This run uses the IHP SG13G2 PDK with a modified .lib file. The gates' delay, capacitance and power values were changed, so the results differ from those of the original IHP SG13G2. The other PDK files (.lef, .gds, wire RC) are unchanged.

==> config.mk <==
export PLATFORM = ihp-sg13g2
export DESIGN_NAME = counter_nbit
export DESIGN_NICKNAME = d
export VERILOG_FILES = /design/src/rtl/counter_nbit.sv
export SDC_FILE = /design/constraint.sdc
export NUM_CORES = 1
export LEC_CHECK = 0
export BUFFER_PORTS_ARGS = -buffer_cell sg13g2_buf_2
export CAP_MARGIN = 20
export CORE_MARGIN = 18
export CORE_UTILIZATION = 53
export CTS_BUF_LIST = sg13g2_buf_8
export DETAILED_ROUTE_END_ITERATION = 8
export GPL_TIMING_DRIVEN = 0
export LIB_FILES = /design/modified/sg13g2_stdcell_typ_1p20V_25C.lib
export PLACE_DENSITY = 0.75
export SLEW_MARGIN = 20
export SYNTH_ARGS = -nofsm -noshare
export SYNTH_HDL_FRONTEND = slang
export SYNTH_SLANG_ARGS = --single-unit
==> constraint.sdc <==
create_clock -name clk -period 3.2 [get_ports clk]
set_input_delay 0.64 -clock clk [delete_from_list [all_inputs] [get_ports clk]]
set_output_delay 0.64 -clock clk [all_outputs]
set_load 0.01 [all_outputs]
==> src/rtl/counter_nbit.sv <==
// Parametrised DMA up/down counter with programmable limit, step and four
// terminal-count modes; feeds the channel control FSM with carry/tc/done.
module counter_nbit #(
  parameter int unsigned WIDTH  = 10,
  parameter int unsigned STEP_W = 4
) (
  input  logic              clk,
  input  logic              MR,
  input  logic [WIDTH-1:0]  data,
  input  logic              load,
  input  logic              dir,
  input  logic              en,
  input  logic [STEP_W-1:0] step,
  input  logic [WIDTH-1:0]  limit,
  input  logic [1:0]        mode,
  output logic [WIDTH-1:0]  count,
  output logic              carry,
  output logic              tc_pulse,
  output logic              loadDone,
  output logic              done,
  output logic              busy
);

  typedef enum logic [1:0] {
    S_IDLE  = 2'd0,
    S_COUNT = 2'd1,
    S_DONE  = 2'd2
  } state_e;

  typedef enum logic [1:0] {
    M_WRAP    = 2'd0,
    M_SAT     = 2'd1,
    M_ONESHOT = 2'd2,
    M_RELOAD  = 2'd3
  } mode_e;

  state_e             state_q, state_d;
  logic [WIDTH-1:0]   count_q, count_d;
  logic               tc_pulse_q, tc_pulse_d;
  logic               load_done_q, load_done_d;
  logic               done_q, done_d;
  logic               busy_q, busy_d;

  logic [WIDTH:0]     s_ext;
  logic [WIDTH:0]     up_sum;
  logic [WIDTH-1:0]   up_next;
  logic [WIDTH-1:0]   down_next;
  logic [WIDTH-1:0]   step_next;
  logic               term;
  logic               next_term;

  // Sums carried at WIDTH+1 bits so the clamp to limit/0 never sees overflow.
  always_comb begin
    s_ext     = (step == '0) ? (WIDTH+1)'(1) : (WIDTH+1)'(step);
    up_sum    = {1'b0, count_q} + s_ext;
    up_next   = (up_sum >= {1'b0, limit}) ? limit : up_sum[WIDTH-1:0];
    down_next = ({1'b0, count_q} < s_ext) ? '0 : count_q - s_ext[WIDTH-1:0];
    step_next = dir ? up_next : down_next;
    term      = dir ? (count_q >= limit) : (count_q == '0);
    next_term = dir ? (step_next >= limit) : (step_next == '0);
  end

  always_comb begin
    state_d     = state_q;
    count_d     = count_q;
    tc_pulse_d  = 1'b0;
    load_done_d = 1'b0;
    if (MR) begin
      state_d = S_IDLE;
      count_d = '0;
    end else if (load) begin
      state_d     = S_IDLE;
      count_d     = data;
      load_done_d = 1'b1;
    end else begin
      unique case (state_q)
        S_IDLE: if (en) state_d = S_COUNT;
        S_COUNT: begin
          if (!en) begin
            state_d = S_IDLE;
          end else if (term) begin
            unique case (mode_e'(mode))
              M_WRAP:    count_d = dir ? '0 : limit;
              M_SAT:     count_d = count_q;
              M_ONESHOT: state_d = S_DONE;
              M_RELOAD:  count_d = data;
              default:   count_d = count_q;
            endcase
          end else begin
            count_d    = step_next;
            tc_pulse_d = next_term;
            if (next_term && mode_e'(mode) == M_ONESHOT) state_d = S_DONE;
          end
        end
        S_DONE:  state_d = S_DONE;
        default: state_d = S_IDLE;
      endcase
    end
    done_d = (state_d == S_DONE);
    busy_d = (state_d == S_COUNT);
  end

  always_ff @(posedge clk) begin
    state_q     <= state_d;
    count_q     <= count_d;
    tc_pulse_q  <= tc_pulse_d;
    load_done_q <= load_done_d;
    done_q      <= done_d;
    busy_q      <= busy_d;
  end

  assign count    = count_q;
  assign carry    = term & ~MR;
  assign tc_pulse = tc_pulse_q;
  assign loadDone = load_done_q;
  assign done     = done_q;
  assign busy     = busy_q;

endmodule

==> ihp-sg13g2_excerpts/config.mk <==
# Excerpt of ihp-sg13g2/config.mk
# The design's config.mk overrides what is set with ?=.
export DONT_USE_CELLS += \
sg13g2_lgcp_1 \
sg13g2_sighold \
sg13g2_slgcp_1 \
sg13g2_dfrbp_2
export CORE_MARGIN ?= 17.5
export PLACE_DENSITY ?= 0.65
export MIN_ROUTING_LAYER    ?= Metal2
export MAX_ROUTING_LAYER    ?= Metal5
==> ihp-sg13g2_excerpts/tech.lef <==
# Excerpt of ihp-sg13g2/lef/sg13g2_tech.lef
LAYER Metal1
  TYPE ROUTING ;
  DIRECTION HORIZONTAL ;
  PITCH 0.42 ;
  WIDTH 0.16 ;
END Metal1
LAYER Metal2
  TYPE ROUTING ;
  DIRECTION VERTICAL ;
  PITCH 0.48 ;
  WIDTH 0.20 ;
END Metal2
LAYER Metal3
  TYPE ROUTING ;
  DIRECTION HORIZONTAL ;
  PITCH 0.42 ;
  WIDTH 0.20 ;
END Metal3
LAYER Metal4
  TYPE ROUTING ;
  DIRECTION VERTICAL ;
  PITCH 0.48 ;
  WIDTH 0.20 ;
END Metal4
LAYER Metal5
  TYPE ROUTING ;
  DIRECTION HORIZONTAL ;
  PITCH 0.42 ;
  WIDTH 0.20 ;
END Metal5
# Excerpt of ihp-sg13g2/lef/sg13g2_stdcell.lef
SITE CoreSite
  CLASS CORE ;
  SIZE 0.48 BY 3.78 ;
END CoreSite
==> ihp-sg13g2_excerpts/setRC.tcl <==
# Excerpt of ihp-sg13g2/setRC.tcl
# Resistance in kohm and capacitance in pF, per um of wire. Final timing uses extracted values instead.
set_layer_rc -layer Metal2 -resistance 2.53519E-03 -capacitance 1.69121E-04
set_layer_rc -layer Metal3 -resistance 1.54329E-03 -capacitance 1.82832E-04
set_layer_rc -layer Metal4 -resistance 6.31424E-04 -capacitance 1.66454E-04
set_layer_rc -layer Metal5 -resistance 6.84051E-04 -capacitance 8.57431E-05
set_wire_rc -signal -resistance 2.07259E-03 -capacitance 1.73072E-04
set_wire_rc -clock -resistance 2.48603E-03 -capacitance 1.44812E-04
==> ihp-sg13g2_excerpts/modified/cells.lib <==
/* modified .lib: these are not the original PDK's values */
/* An excerpt, not the whole library; the values are the modified ones that the flow read. Cells:
   for some kinds of gate, the type with the most total area after synthesis (run 1). It also covers
   part of the worst setup path after synthesis (run 1). Delay tables are given for some arcs of
   that path, cut to the rows and columns near its slews and loads. Of an arc's conditions, only
   those that set its delay on the path are kept. Further tables are examples, with their first few
   index points only. Other cells, attributes and tables are omitted. */
/* /design/modified/sg13g2_stdcell_typ_1p20V_25C.lib (modified) */
library (sg13g2_stdcell_typ_1p20V_25C) {
  delay_model : table_lookup;
  capacitive_load_unit (1,pf);
  leakage_power_unit : "1pW";
  time_unit : "1ns";
  voltage_unit : "1V";
  nom_voltage : 1.2;
  power_lut_template (POWER_7x7ds1) {
    variable_1 : input_transition_time;
    variable_2 : total_output_net_capacitance;
  }
  lu_table_template (TIMING_DELAY_7x7ds1) {
    variable_1 : input_net_transition;
    variable_2 : total_output_net_capacitance;
  }
  power_lut_template (passive_POWER_7x1ds1) {
    variable_1 : input_transition_time;
  }
  cell (sg13g2_a21oi_1) {
    area : 9.072;
    cell_leakage_power : 78.9891;
    pin (Y) {
      direction : "output";
      function : "!((A1*A2)+B1)";
      max_capacitance : 0.3;
    }
    pin (A1) {
      direction : "input";
      capacitance : 0.00262211;
    }
    pin (A2) {
      direction : "input";
      capacitance : 0.00265306;
    }
    pin (B1) {
      direction : "input";
      capacitance : 0.00250411;
    }
  }
  cell (sg13g2_a221oi_1) {
    area : 14.5152;
    pin (Y) {
      direction : "output";
      function : "!((A1*A2)+(B1*B2)+C1)";
      max_capacitance : 0.3;
      timing () {
        related_pin : "A1";
        timing_sense : negative_unate;
        timing_type : combinational;
        when : "(A2 * !B1 * !B2 * !C1)";
        cell_fall (TIMING_DELAY_7x7ds1) {
          index_1 ("0.0186, 0.0966");
          index_2 ("0.001, 0.0234");
          values ( \
            "0.0461801, 0.136261", \
            "0.0786876, 0.174171" \
          );
        }
      }
    }
    pin (A1) {
      direction : "input";
      capacitance : 0.0025809;
    }
    pin (A2) {
      direction : "input";
      capacitance : 0.00261215;
    }
    pin (B1) {
      direction : "input";
      capacitance : 0.00254434;
    }
    pin (B2) {
      direction : "input";
      capacitance : 0.00262791;
    }
    pin (C1) {
      direction : "input";
      capacitance : 0.00248463;
    }
  }
  cell (sg13g2_and2_1) {
    area : 9.072;
    cell_leakage_power : 133.482;
    pin (X) {
      direction : "output";
      function : "(A*B)";
      max_capacitance : 0.3;
    }
    pin (A) {
      direction : "input";
      capacitance : 0.00221203;
    }
    pin (B) {
      direction : "input";
      capacitance : 0.00220642;
    }
  }
  cell (sg13g2_and3_1) {
    area : 12.7008;
    pin (X) {
      direction : "output";
      function : "(A*B*C)";
      max_capacitance : 0.3;
      timing () {
        related_pin : "C";
        timing_sense : positive_unate;
        timing_type : combinational;
        cell_rise (TIMING_DELAY_7x7ds1) {
          index_1 ("0.0186, 0.0966, 0.174");
          index_2 ("0.001, 0.0234");
          values ( \
            "0.0885508, 0.153359", \
            "0.11352, 0.178889", \
            "0.13139, 0.198013" \
          );
        }
      }
    }
    pin (A) {
      direction : "input";
      capacitance : 0.00220608;
    }
    pin (B) {
      direction : "input";
      capacitance : 0.00218754;
    }
    pin (C) {
      direction : "input";
      capacitance : 0.00219456;
    }
  }
  cell (sg13g2_buf_4) {
    area : 14.5152;
    pin (X) {
      direction : "output";
      function : "A";
      max_capacitance : 1.2;
      timing () {
        related_pin : "A";
        timing_sense : positive_unate;
        timing_type : combinational;
        cell_rise (TIMING_DELAY_7x7ds1) {
          index_1 ("0.0186, 0.0966");
          index_2 ("0.001, 0.0936, 0.156");
          values ( \
            "0.0666109, 0.137684, 0.179064", \
            "0.105808, 0.177993, 0.219158" \
          );
        }
      }
    }
    pin (A) {
      direction : "input";
      capacitance : 0.00370215;
    }
  }
  cell (sg13g2_buf_8) {
    area : 23.5872;
    cell_leakage_power : 512.591;
    pin (X) {
      direction : "output";
      function : "A";
      max_capacitance : 2.4;
      internal_power () {
        related_pin : "A";
        rise_power (POWER_7x7ds1) {
          index_1 ("0.0186, 0.0966, 0.174");
          index_2 ("0.001, 0.1872, 0.312");
          values ( \
            "0.0346916, 0.0386593, 0.03886", \
            "0.0340083, 0.0367537, 0.037703", \
            "0.0344353, 0.0361791, 0.0363959" \
          );
        }
      }
    }
    pin (A) {
      direction : "input";
      capacitance : 0.00856578;
    }
  }
  cell (sg13g2_dfrbpq_1) {
    area : 48.9888;
    cell_leakage_power : 587.093;
    pin (Q) {
      direction : "output";
      function : "IQ";
      max_capacitance : 0.3;
      timing () {
        related_pin : "CLK";
        timing_sense : non_unate;
        timing_type : rising_edge;
        cell_rise (TIMING_DELAY_7x7ds1) {
          index_1 ("0.0186, 0.0966");
          index_2 ("0.001, 0.0234, 0.039");
          values ( \
            "0.186011, 0.263652, 0.315198", \
            "0.230721, 0.309045, 0.360729" \
          );
        }
      }
    }
    pin (CLK) {
      direction : "input";
      capacitance : 0.00216035;
      internal_power () {
        rise_power (passive_POWER_7x1ds1) {
          index_1 ("0.0186, 0.0966");
          values ( \
            "0.00916884, 0.00884821" \
          );
        }
      }
    }
    pin (D) {
      direction : "input";
      capacitance : 0.0011073;
    }
    pin (RESET_B) {
      direction : "input";
      capacitance : 0.00396759;
    }
    ff (IQ,IQN) {
      clear : "RESET_B'";
      clocked_on : "CLK";
      next_state : "D";
    }
  }
  cell (sg13g2_inv_1) {
    area : 5.4432;
    cell_leakage_power : 52.9227;
    pin (Y) {
      direction : "output";
      function : "!(A)";
      max_capacitance : 0.3;
      timing () {
        related_pin : "A";
        timing_sense : negative_unate;
        timing_type : combinational;
        cell_rise (TIMING_DELAY_7x7ds1) {
          index_1 ("0.0186, 0.0966");
          index_2 ("0.001, 0.0234, 0.039");
          values ( \
            "0.0289962, 0.119705, 0.180673", \
            "0.0561651, 0.179604, 0.243002" \
          );
        }
      }
    }
    pin (A) {
      direction : "input";
      capacitance : 0.00249468;
    }
  }
  cell (sg13g2_mux2_2) {
    area : 19.9584;
    cell_leakage_power : 361.872;
    pin (X) {
      direction : "output";
      function : "(!S*A0)+(S*A1)";
      max_capacitance : 0.6;
      timing () {
        related_pin : "S";
        timing_sense : negative_unate;
        timing_type : combinational;
        when : "(A0 * !A1)";
        cell_fall (TIMING_DELAY_7x7ds1) {
          index_1 ("0.0186, 0.0966, 0.174");
          index_2 ("0.001, 0.0468");
          values ( \
            "0.143964, 0.214699", \
            "0.173985, 0.244947", \
            "0.193162, 0.263948" \
          );
        }
      }
    }
    pin (A0) {
      direction : "input";
      capacitance : 0.00302157;
    }
    pin (A1) {
      direction : "input";
      capacitance : 0.00313404;
    }
    pin (S) {
      direction : "input";
      capacitance : 0.00549598;
    }
  }
  cell (sg13g2_nand2_1) {
    area : 7.2576;
    cell_leakage_power : 84.4954;
    pin (Y) {
      direction : "output";
      function : "!(A*B)";
      max_capacitance : 0.3;
      timing () {
        related_pin : "A";
        timing_sense : negative_unate;
        timing_type : combinational;
        cell_rise (TIMING_DELAY_7x7ds1) {
          index_1 ("0.0186, 0.0966");
          index_2 ("0.001, 0.0234");
          values ( \
            "0.0243083, 0.0929405", \
            "0.046765, 0.138579" \
          );
        }
      }
    }
    pin (A) {
      direction : "input";
      capacitance : 0.00317452;
    }
    pin (B) {
      direction : "input";
      capacitance : 0.00327593;
    }
  }
  cell (sg13g2_nor2_1) {
    area : 7.2576;
    cell_leakage_power : 90.3866;
    pin (Y) {
      direction : "output";
      function : "!(A+B)";
      max_capacitance : 0.3;
      timing () {
        related_pin : "A";
        timing_sense : negative_unate;
        timing_type : combinational;
        cell_rise (TIMING_DELAY_7x7ds1) {
          index_1 ("0.0186, 0.0966, 0.174");
          index_2 ("0.001, 0.0234");
          values ( \
            "0.0339778, 0.140063", \
            "0.0531446, 0.165272", \
            "0.0635591, 0.187269" \
          );
        }
      }
    }
    pin (A) {
      direction : "input";
      capacitance : 0.00346638;
    }
    pin (B) {
      direction : "input";
      capacitance : 0.00332773;
    }
  }
  cell (sg13g2_o21ai_1) {
    area : 9.072;
    cell_leakage_power : 73.4512;
    pin (Y) {
      direction : "output";
      function : "!((A1+A2)*B1)";
      max_capacitance : 0.3;
      timing () {
        related_pin : "A1";
        timing_sense : negative_unate;
        timing_type : combinational;
        cell_rise (TIMING_DELAY_7x7ds1) {
          index_1 ("0.0186, 0.0966");
          index_2 ("0.001, 0.0234");
          values ( \
            "0.0641678, 0.214682", \
            "0.0915344, 0.245791" \
          );
        }
      }
      internal_power () {
        related_pin : "B1";
        rise_power (POWER_7x7ds1) {
          index_1 ("0.0186, 0.0966");
          index_2 ("0.001, 0.0234, 0.039");
          values ( \
            "0.00212315, 0.002767, 0.00275744", \
            "0.00193088, 0.00247109, 0.00251995" \
          );
        }
      }
    }
    pin (A1) {
      direction : "input";
      capacitance : 0.0030344;
    }
    pin (A2) {
      direction : "input";
      capacitance : 0.00300654;
    }
    pin (B1) {
      direction : "input";
      capacitance : 0.00288867;
    }
  }
  cell (sg13g2_or2_1) {
    area : 9.072;
    cell_leakage_power : 134.427;
    pin (X) {
      direction : "output";
      function : "(A+B)";
      max_capacitance : 0.3;
      timing () {
        related_pin : "B";
        timing_sense : positive_unate;
        timing_type : combinational;
        cell_rise (TIMING_DELAY_7x7ds1) {
          index_1 ("0.0186, 0.0966");
          index_2 ("0.001, 0.0234");
          values ( \
            "0.0699355, 0.157873", \
            "0.115729, 0.204601" \
          );
        }
      }
    }
    pin (A) {
      direction : "input";
      capacitance : 0.00182687;
    }
    pin (B) {
      direction : "input";
      capacitance : 0.00169987;
    }
  }
  cell (sg13g2_tiehi) {
    area : 7.2576;
    cell_leakage_power : 71.4213;
    pin (L_HI) {
      direction : "output";
      function : "1";
    }
  }
  cell (sg13g2_xnor2_1) {
    area : 14.5152;
    cell_leakage_power : 157.761;
    pin (Y) {
      direction : "output";
      function : "!(A^B)";
      max_capacitance : 0.3;
      timing () {
        related_pin : "A";
        timing_sense : non_unate;
        timing_type : combinational;
        cell_rise (TIMING_DELAY_7x7ds1) {
          index_1 ("0.0186, 0.0966");
          index_2 ("0.001, 0.0234, 0.039");
          values ( \
            "0.0456927, 0.156589, 0.232131", \
            "0.0688278, 0.18361, 0.259458" \
          );
        }
      }
    }
    pin (A) {
      direction : "input";
      capacitance : 0.00460987;
    }
    pin (B) {
      direction : "input";
      capacitance : 0.00417241;
    }
  }
}
The following results are with the modified .lib, not the original.
---- Cells and area after synthesis (run 1), for the excerpt's cell types ----
cells by type
  library cell      number  total area (um2)
  dfrbpq_1          14      685.8
  buf_8             14      330.2
  o21ai_1           36      326.6
  a21oi_1           33      299.4
  a221oi_1          18      261.3
  nor2_1            32      232.2
  nand2_1           30      217.7
  and2_1            16      145.2
  inv_1             24      130.6
  buf_4             8       116.1
  xnor2_1           8       116.1
  mux2_2            5       99.8
  or2_1             11      99.8
  and3_1            5       63.5
  tiehi             1       7.3
  other types (23)  143     1556.6
  all cells         398     4688.3

---- Cell delays on the worst setup path before layout (run 1) ----
OpenSTA, ideal clock, no wires.
launch
  kind .................................... input to register
  arrival at the input port ............... 0.6400 ns
arc by arc
  library cell  timing arc  transitions   slew at the input (ns)  output load (pF)  arc delay (ns)
  buf_8         A -> X      rise -> rise  0.0000                  0.0207            0.0513
  and3_1        C -> X      rise -> rise  0.0216                  0.0087            0.1118
  buf_8         A -> X      rise -> rise  0.0473                  0.0111            0.0693
  or2_1         B -> X      rise -> rise  0.0194                  0.0039            0.0816
  buf_4         A -> X      rise -> rise  0.0363                  0.0160            0.0871
  o21ai_1       A2 -> Y     rise -> fall  0.0320                  0.0114            0.0846
  a21oi_2       A1 -> Y     fall -> rise  0.0866                  0.0158            0.0992
  a221oi_1      A1 -> Y     rise -> fall  0.0848                  0.0019            0.0776
  or4_1         A -> X      fall -> fall  0.0628                  0.0026            0.2776
  a221oi_1      B1 -> Y     fall -> rise  0.0546                  0.0143            0.2046
  buf_8         A -> X      rise -> rise  0.2202                  0.0419            0.1371
  mux2_2        S -> X      rise -> fall  0.0402                  0.0030            0.1553
  o21ai_1       A1 -> Y     fall -> rise  0.0329                  0.0025            0.0796
  a221oi_1      B1 -> Y     rise -> fall  0.0618                  0.0011            0.0573
at the end point
  arrival time ............................ 2.2140 ns
  data required time ...................... 3.0405 ns
  setup slack ............................. 0.8265 ns

The following results are with the modified .lib, not the original.
==> results of run 1 <==
[power by group through the flow]
| stage | clock (µW) | combinational, µW | sequential [µW] |
|---|---|---|---|
| 2_1_floorplan | 0 | 194 | 215 |
| 3_5_place_dp | 0 | 270 | 214 |
| 6_report | 103 | 275 | 212 |
| 5_1_grt | 110 | 303 | 213 |
| 4_1_cts | 104 | 272 | 212 |
| 3_3_place_gp | 0 | 260 | 214 |
[synthesized netlist by cell type, types with 6 or more instances]
cell type,n,area [µm²]
buf_4,8,116
nand3b_1,6,76.2
or2_1,11,99.8
nand4_1,7,76.2
a21o_1,11,140
xnor2_1,8,116
nor2_1,32,232
nand2_1,30,218
dfrbpq_1,14,686
nor4_1,9,98.0
a221oi_1,18,261
nand2b_1,13,118
nor2b_1,16,145
buf_8,14,330
and2_1,16,145
inv_1,24,131
nand3_1,12,109
buf_1,16,116
nor3_1,16,145
o21ai_1,36,327
a21oi_1,33,299
xor2_1,7,102
[area by class of cell]
type	instances	area [µm²]	area share [%]
plain buffers	42	635	11.8
clock buffers	3	70.8	1.32
inverters	26	145	2.71
multi-input cells	315	3220	59.9
flip-flops and latches	14	686	12.8
tie cells	14	102	1.89
repair buffers	61	512	9.54
[state kept, by name, indices dropped and copies added, names as in the netlist]
| signal | flops |
|---|---|
| tc_pulse | 1 |
| loadDone | 1 |
| state_q | 1 |
| done | 1 |
| count | 10 |
[layer usage]
layer | global-route usage, % | share of wire [%] | up-vias
Metal5 | 0.0835 | 0 | -
Metal4 | 0 | 4.9 | 0
Metal3 | 13.8 | 45 | 104
Metal2 | 22.6 | 50 | 1305
Metal1 | - | - | 1534
[metrics by stage]
stage | area, µm² | hold WS, ns | power (µW)
floorplan | 4780 | 0.353 | 409
global route | 5370 | 0.390 | 627
detailed placement | 5290 | 0.356 | 484
global placement | 5130 | 0.349 | 473
finish | 5370 | 0.362 | 590
CTS | 5370 | 0.367 | 588
[final timing paths]
| check | startpoint | end | cells after the start |
|---|---|---|---|
| setup / recovery | limit[1] | carry | 14 |
| hold / removal | state_q[0] | tc_pulse | 2 |
| setup reg to reg | count[1] | count[2] | 16 |
| hold reg to reg | state_q[0] | tc_pulse | 2 |
[worst max-delay path, stage by stage]
cell and delay (ns):
buf_2 0.08, nand2b_1 0.06, a221oi_1 0.18, o21ai_1 0.11, a221oi_1 0.15, o21ai_1 0.09
a221oi_1 0.14, buf_1 0.16, buf_2 0.11, buf_1 0.18, buf_8 0.12, buf_1 0.15
nor2_1 0.05, buf_2 0.08
[cell families after synthesis]
group,after synthesis,share of synthesized area [%]
compound gates,105,23.8
xor+xnor,15,4.64
buf+inv,68,16.6
flops,14,14.6
mux,10,4.06
other cells,1,0.155
simple gates,185,36.1
==> run metrics, run 1 <==
via count=2943; Root Buffer=buf_8; Post-Syn Area=0.00469 mm²; max_cap viols=0; setup ws final=0.273 ns; Routed WL per cell=23.2 µm; Slew Viols, Final=0; Gate Count Post-Synth=398; Net count, final=508; Clock transition at path regs=0.03 ns; hold_buf cts=0; first-pass GRT wire length=17800 µm; drt pass-1 iters=4; Net Sw Frac=33.0%; DR iter-0 viols=248; Synth Flop Type=dfrbpq_1; final WL=11000 µm; Cell Int Power=395 µW; Worst R2R Setup Slack=0.57 ns; VDD IR-drop max=3.18 mV; largest net degree at the start of global routing=9; vias in the first global route=2882; Final Setup Violations=0; Max transition margin=88.1%; Tap Count=0; # IOs=46; ANT cells=0; post-route insts no fill=475; fin crit share=91.5%; register area share after synthesis=14.6%; Resized Gates After CTS=0; PortBufs=38; H-Tree Depth=1; crit path launch type=primary input; Achievable Freq=342 MHz; clock share of power=17.4%; Synth cell types=38; synthesis-stage register bit count=14; post-route core utilization=63.2%; GP Congestion=0.505; Post-route DRC=0; Critical Path RT=2.56 ns; pre-CTS worst setup slack=0.177 ns; WL Metal2=5520 µm; ANT nets after route=0; Comb power frac=46.6%; critical path data arrival time=2.29 ns; commonest non-fill, non-tap cell in the layout=buf_2; critical-path maximum fanout=8; P_sw=194 µW; Skew-Pair Late Insertion Delay=0.12 ns; post-route minimum period=2.93 ns; total clock buffers created by CTS=3; Placed Cells=472; pin slew with the least headroom to its limit=0.299 ns; Routed Metal3 length=4970 µm; Syn. warnings=1; Die ar.=0.0169 mm²; die height=130 µm; P per Cell Area=110 mW/mm²; most frequent cells in the layout=41 x buf_2, 39 x buf_1, 36 x o21ai_1; TNS Setup=0 ns; mean post-synth cell area=11.8 µm²; Initial Util=55.2%; GRT overflow=0; Core Footprint=0.00849 mm²; WL Metal4=544 µm; Setup CP Type=primary input to primary output; CTS Sinks=14; Die W=130 µm; initial antenna violation count=0; RSZ-0062 raised after global routing=no; Fin. Hold Viols=0; status=completed; Layout Area Growth over Synthesis=14.4%; Vias per Instance=6.20; CTS Buffer Depth=2; fillers=497; Post-DP HPWL=9290 µm; Hold Crit Class=flip-flop to flip-flop; row cnt=24; Setup Buffers After CTS=0; max-fanout violation count=0; CP Capture Type=primary output; ratio of cells with drive above 1 in the final layout=17.1%; leakage power=0.246 µW; Worst Skew=0.00364 ns; Sequential Power Share=35.9%; CTS tree=done; GRT Util Overall=8.85%
No activity file was read; power rests on OpenSTA's default activity.
==> run 2, diff against run 1 <==
--- a/config.mk
+++ b/config.mk
@@ -14,6 +14,7 @@
 export GPL_TIMING_DRIVEN = 0
 export LIB_FILES = /design/modified/sg13g2_stdcell_typ_1p20V_25C.lib
 export PLACE_DENSITY = 0.75
+export REMOVE_ABC_BUFFERS = 1
 export SLEW_MARGIN = 20
 export SYNTH_ARGS = -nofsm -noshare
 export SYNTH_HDL_FRONTEND = slang
The following results are with the modified .lib, not the original.
==> run 2 against run 1 <==
Routed wire length decreased by 1.7%. Sequential power about the same. Clock power about the same. Via count decreased by 3.3%. Register-to-register slack got worse by 0.06 ns. Total power decreased by 5.0%. Global-route usage decreased by 0.12 points. Highest routed layer unchanged. Setup slack got worse by 0.069 ns. Combinational power decreased by 10%.
==> run metrics, run 2 (synthesis gave the netlist of run 1 again) <==
Fin. Hold Viols=0; ANT cells=0; Critical Path RT=3.16 ns; CP Capture Type=flip-flop; H-Tree Depth=1; Die W=130 µm; Achievable Freq=334 MHz; P_sw=190 µW; Core Footprint=0.00849 mm²; Comb power frac=44.1%; critical path data arrival time=2.96 ns; leakage power=0.273 µW; Skew-Pair Late Insertion Delay=0.12 ns; Setup CP Type=primary input to flip-flop; critical-path maximum fanout=8; Cell Area, Placed=0.00485 mm²; Setup Buffers After CTS=0; GRT overflow=0; max_cap viols=0; Net count, final=490; max-fanout violation count=0; most frequent cells in the layout=45 x buf_2, 40 x buf_1, 36 x o21ai_1; final WL=10900 µm; fillers=524; DR iter-0 viols=167; ANT nets after route=0; Final Setup Violations=0; status=completed; row cnt=24; CTS tree=done; clock share of power=18.1%; Die ar.=0.0169 mm²; Post-route DRC=0; Initial Util=55.2%; GP Congestion=0.495; Worst Skew=0.00360 ns; # IOs=46; Sequential Power Share=37.8%; commonest non-fill, non-tap cell in the layout=buf_2; initial antenna violation count=0; Routed WL per cell=23.8 µm; fin crit share=93.6%; setup ws final=0.204 ns; ratio of cells with drive above 1 in the final layout=13.6%; pin slew with the least headroom to its limit=0.340 ns; Hold Crit Class=flip-flop to flip-flop; max reg flops=10; Finished Cell Area=0.00492 mm²; Cell Int Power=370 µW; RSZ-0062 raised after global routing=no; crit path launch type=primary input; CTS Buffer Depth=2; pre-CTS worst setup slack=0.0729 ns; Max transition margin=86.4%; Root Buffer=buf_8; Post-DP HPWL=9090 µm; Vias per Instance=6.23; die height=130 µm; GRT Util Overall=8.73%; first-pass GRT wire length=17700 µm; Resized Gates After CTS=0; CTS Sinks=14; Power Total=561 µW; largest net degree at the start of global routing=9; drt pass-1 iters=4; post-route minimum period=3.00 ns; hold_buf cts=0; Clock transition at path regs=0.03 ns; VDD IR-drop max=1.59 mV; Net Sw Frac=33.9%; P per Cell Area=114 mW/mm²; Slew Viols, Final=0; via count=2846; PortBufs=45; Tap Count=0; total clock buffers created by CTS=3; Layout Area Growth over Synthesis=4.88%; vias in the first global route=2870
==> run 2: cell count changes in the layout (fill, tap and decap cells not counted) <==
| cell | before | now |
|---|---|---|
| buf_8 | 17 | 3 |
| buf_16 | 1 | 0 |
| buf_1 | 39 | 40 |
| buf_2 | 41 | 45 |
| buf_4 | 8 | 0 |
==> run 2: final timing paths <==
kind / from / endpoint / slack (ns) / depth (start not counted)
hold / removal: state_q[0] / tc_pulse / 0.36 / 2
hold reg to reg: state_q[0] / tc_pulse / 0.36 / 2
setup / recovery: step[3] / count[3] / 0.20 / 13
setup reg to reg: count[0] / count[3] / 0.51 / 13
==> run 2: through the flow <==
step | instances | TNS, ns | hold slack, ns | utilization, %
global placement | 414 | -1.99 | 0.344 | 53.7
CTS | 457 | 0 | 0.369 | 57.9
global route | 457 | 0 | 0.384 | 57.9
floorplan | 369 | 0 | 0.353 | -
finish | 457 | 0 | 0.365 | 57.9
detailed placement | 454 | 0 | 0.358 | 57.1
==> run 2: power by group through the flow <==
stage | logic [µW] | clock network [µW] | registers [µW]
after floorplan | 143 | 0 | 224
after global placement | 208 | 0 | 228
after detailed placement | 243 | 0 | 213
after CTS | 244 | 104 | 212
after global routing | 275 | 109 | 213
final | 247 | 102 | 212
==> run 2: cell type report <==
cell class	count	area [µm²]	share of cell area (%)
repair buffers	85	699	14.2
flip-flops and latches	14	686	13.9
inverters	26	145	2.95
clock buffers	3	70.8	1.44
multi-input cells	315	3220	65.4
tie cells	14	102	2.07
==> run 2: critical path, stage by stage <==
cell      delay, ns
buf_2          0.07
buf_1          0.16
or2_1          0.23
a21o_1         0.15
nand2_1        0.13
a221oi_1       0.18
a221oi_1       0.09
or4_1          0.31
a221oi_1       0.31
buf_1          0.26
mux2_2         0.20
nand3b_1       0.10
a221oi_1       0.12
==> run 2: layer usage <==
| layer | share of wire [%] | routed length, µm | vias to the layer above | track usage, % |
|---|---|---|---|---|
| Metal4 | 3.6 | 395 | 0 | 0.0553 |
| Metal1 | - | - | 1502 | - |
| Metal2 | 52 | 5690 | 1261 | 22.9 |
| Metal3 | 44 | 4770 | 83 | 13.2 |
| Metal5 | 0 | 0 | - | 0 |
==> run 3, diff against run 2 <==
--- a/config.mk
+++ b/config.mk
@@ -5,6 +5,7 @@
 export SDC_FILE = /design/constraint.sdc
 export NUM_CORES = 1
 export LEC_CHECK = 0
+export ABC_AREA = 1
 export BUFFER_PORTS_ARGS = -buffer_cell sg13g2_buf_2
 export CAP_MARGIN = 20
 export CORE_MARGIN = 18
@@ -13,7 +14,7 @@
 export DETAILED_ROUTE_END_ITERATION = 8
 export GPL_TIMING_DRIVEN = 0
 export LIB_FILES = /design/modified/sg13g2_stdcell_typ_1p20V_25C.lib
-export PLACE_DENSITY = 0.75
+export PLACE_DENSITY = 0.78
 export REMOVE_ABC_BUFFERS = 1
 export SLEW_MARGIN = 20
 export SYNTH_ARGS = -nofsm -noshare
The following results are with the modified .lib, not the original.
==> run 3 against run 2 <==
Synthesized cell count down 21%. Global-route usage decreased by 0.42 points. Clock skew down 0.0025 ns. Setup slack improved by 0.19 ns. Largest cell class unchanged.
==> run metrics, run 3 <==
status=completed; ratio of cells with drive above 1 in the final layout=20.0%; Die ar.=0.0135 mm²; worst r2r src=count[0]; P per Cell Area=138 mW/mm²; Critical Path RT=3.17 ns; Synth cell types=29; row cnt=20; Max transition margin=88.7%; ANT cells=0; mean post-synth cell area=10.7 µm²; Hold Crit Class=flip-flop to flip-flop; vias in the first global route=2219; RSZ-0062 raised after global routing=no; final WL=8140 µm; Post-Syn Area=0.00339 mm²; GRT overflow=0; ANT nets after route=0; Achievable Freq=357 MHz; commonest non-fill, non-tap cell in the layout=nor2_1; crit path cell chain=buf_2 > inv_1 > nand2_1 > nand3_1 > o21ai_1 > o21ai_1 > o21ai_1 > a22oi_1 > a21oi_1 > a221oi_1 > nand2b_1 > a221oi_1 > nor2_1 > nor2_1 > buf_1 > inv_1 > buf_1 > a21oi_1 > nor2_1 > buf_1 > buf_1 > nand3b_1 > a21oi_1; GP Congestion=0.497; Yosys top cell area share=20.2%; CTS tree=done; post-synth top area cell=dfrbpq_1; leakage power=0.149 µW; TNS Setup=0 ns; Gate Count Post-Synth=316; register area share after synthesis=20.2%; critical path data arrival time=2.77 ns; Setup CP Type=primary input to flip-flop; Post-DP HPWL=6870 µm; synthesis-stage register bit count=14; Placed Cells=382; Core Footprint=0.00602 mm²; max-fanout violation count=0; H-Tree Depth=1; Net count, final=418; via count=2227; critical-path maximum fanout=8; Initial Util=56.3%; PortBufs=45; GRT Util Overall=8.31%; Synth Flop Type=dfrbpq_1; Synth top cells by count=59 x nor2_1, 38 x a21oi_1, 35 x inv_1; Fin. Hold Viols=0; pin slew with the least headroom to its limit=0.283 ns; slowest stage delay, CP=0.19 ns; largest net degree at the start of global routing=9; Root Buffer=buf_8; Layout Area Growth over Synthesis=18.6%; Vias per Instance=5.78; top-count cell post-synth=nor2_1; max reg flops=10; CTS Sinks=14; Syn. warnings=1; Setup Buffers After CTS=0; fillers=367; post-route minimum period=2.80 ns; first-pass GRT wire length=13000 µm; # IOs=46; Die W=116 µm; max_cap viols=0; total clock buffers created by CTS=3; Tap Count=0; crit path launch type=primary input; crit path from=limit[1]; Slew Viols, Final=0; DR iter-0 viols=114; Worst Skew=0.00109 ns; Skew-Pair Late Insertion Delay=0.12 ns; Resized Gates After CTS=0; Routed WL per cell=21.1 µm; CTS Buffer Depth=2; Synth area leaders=dfrbpq_1 20%, nor2_1 13%, a21oi_1 10%; Worst Hold Launch=state_q[0]; Clock transition at path regs=0.03 ns; CP Capture Type=flip-flop; Slowest-stage cell, CP=buf_1; Post-route DRC=0; initial antenna violation count=0; cell mode on critical path=buf_1; VDD IR-drop max=2.40 mV; hold_buf cts=0; most frequent cells in the layout=59 x nor2_1, 45 x buf_2, 38 x a21oi_1; Final Setup Violations=0; drt pass-1 iters=4; die height=116 µm; fin crit share=87.6%; post-route insts no fill=385
[run 3: cell types whose count changed after synthesis, sizes merged, moves of 9 or more]
| cell | previous run | this run |
|---|---|---|
| o21ai | 36 | 25 |
| buf | 42 | 11 |
| inv | 26 | 37 |
| and2 | 16 | 3 |
| a221oi | 18 | 4 |
| nor2 | 33 | 62 |
| a21oi | 36 | 48 |
| or2 | 12 | 0 |
| mux2 | 10 | 0 |
| nand2b | 14 | 5 |
| a21o | 11 | 0 |
[run 3: cell type report]
| class | instances | area (µm²) | area share, % |
|---|---|---|---|
| clock buffer | 3 | 70.8 | 1.76 |
| inverter | 37 | 205 | 5.10 |
| multi-input combinational | 253 | 2410 | 60.0 |
| sequential | 14 | 686 | 17.1 |
| tie | 14 | 102 | 2.53 |
| timing repair buffer | 64 | 546 | 13.6 |
[run 3: layer usage]
layer	global-route usage, %	routed length [µm]	vias to the layer above
Metal2	21.5	4190	963
Metal1	-	-	1197
Metal5	0	0	-
Metal3	12.7	3560	67
Metal4	0.209	396	0
[run 3: cells by family (layout without fill, tap and decap cells)]
group / Yosys count / in the layout / synth area share, %
DFF: 14 / 14 / 20.2
and+or+nand+nor: 150 / 150 / 38.2
other: 1 / 14 / 0.214
xor gates and xnor gates: 16 / 16 / 6.85
buffers and inverters: 48 / 104 / 8.45
AOI/OAI and AO/OA: 87 / 87 / 26.0
[run 3: final timing paths]
kind,end,slack [ns],depth (start not counted)
worst min-delay path,state_q[0],0.35,1
worst min register to register,state_q[0],0.35,1
worst max register to register,count[3],0.63,21
worst max-delay path,count[3],0.40,23
[run 3: metrics by stage]
| step | setup slack, ns | utilization (%) | power, µW | area, µm² | hold WS, ns |
|---|---|---|---|---|---|
| 6_report | 0.397 | 66.7 | 556 | 4020 | 0.351 |
| 3_5_place_dp | 0.290 | 65.6 | 452 | 3950 | 0.341 |
| 5_1_grt | 0.135 | 66.7 | 595 | 4020 | 0.370 |
| 3_3_place_gp | 0.157 | 63.3 | 440 | 3810 | 0.342 |
| 2_1_floorplan | 0.769 | - | 374 | 3400 | 0.348 |
| 4_1_cts | 0.406 | 66.7 | 555 | 4020 | 0.350 |
[run 3: power breakdown]
group	internal [µW]	switching, µW	total [µW]
combinational	83.4	147	231
clock	64.9	35.5	101
sequential	210	15.2	225
[run 3: critical path, delay by kind of cell]
family                 cells  cell delay, ns
and+or+nand+nor            7            0.62
buffers and inverters      7            0.84
AOI/OAI and AO/OA          9            0.67
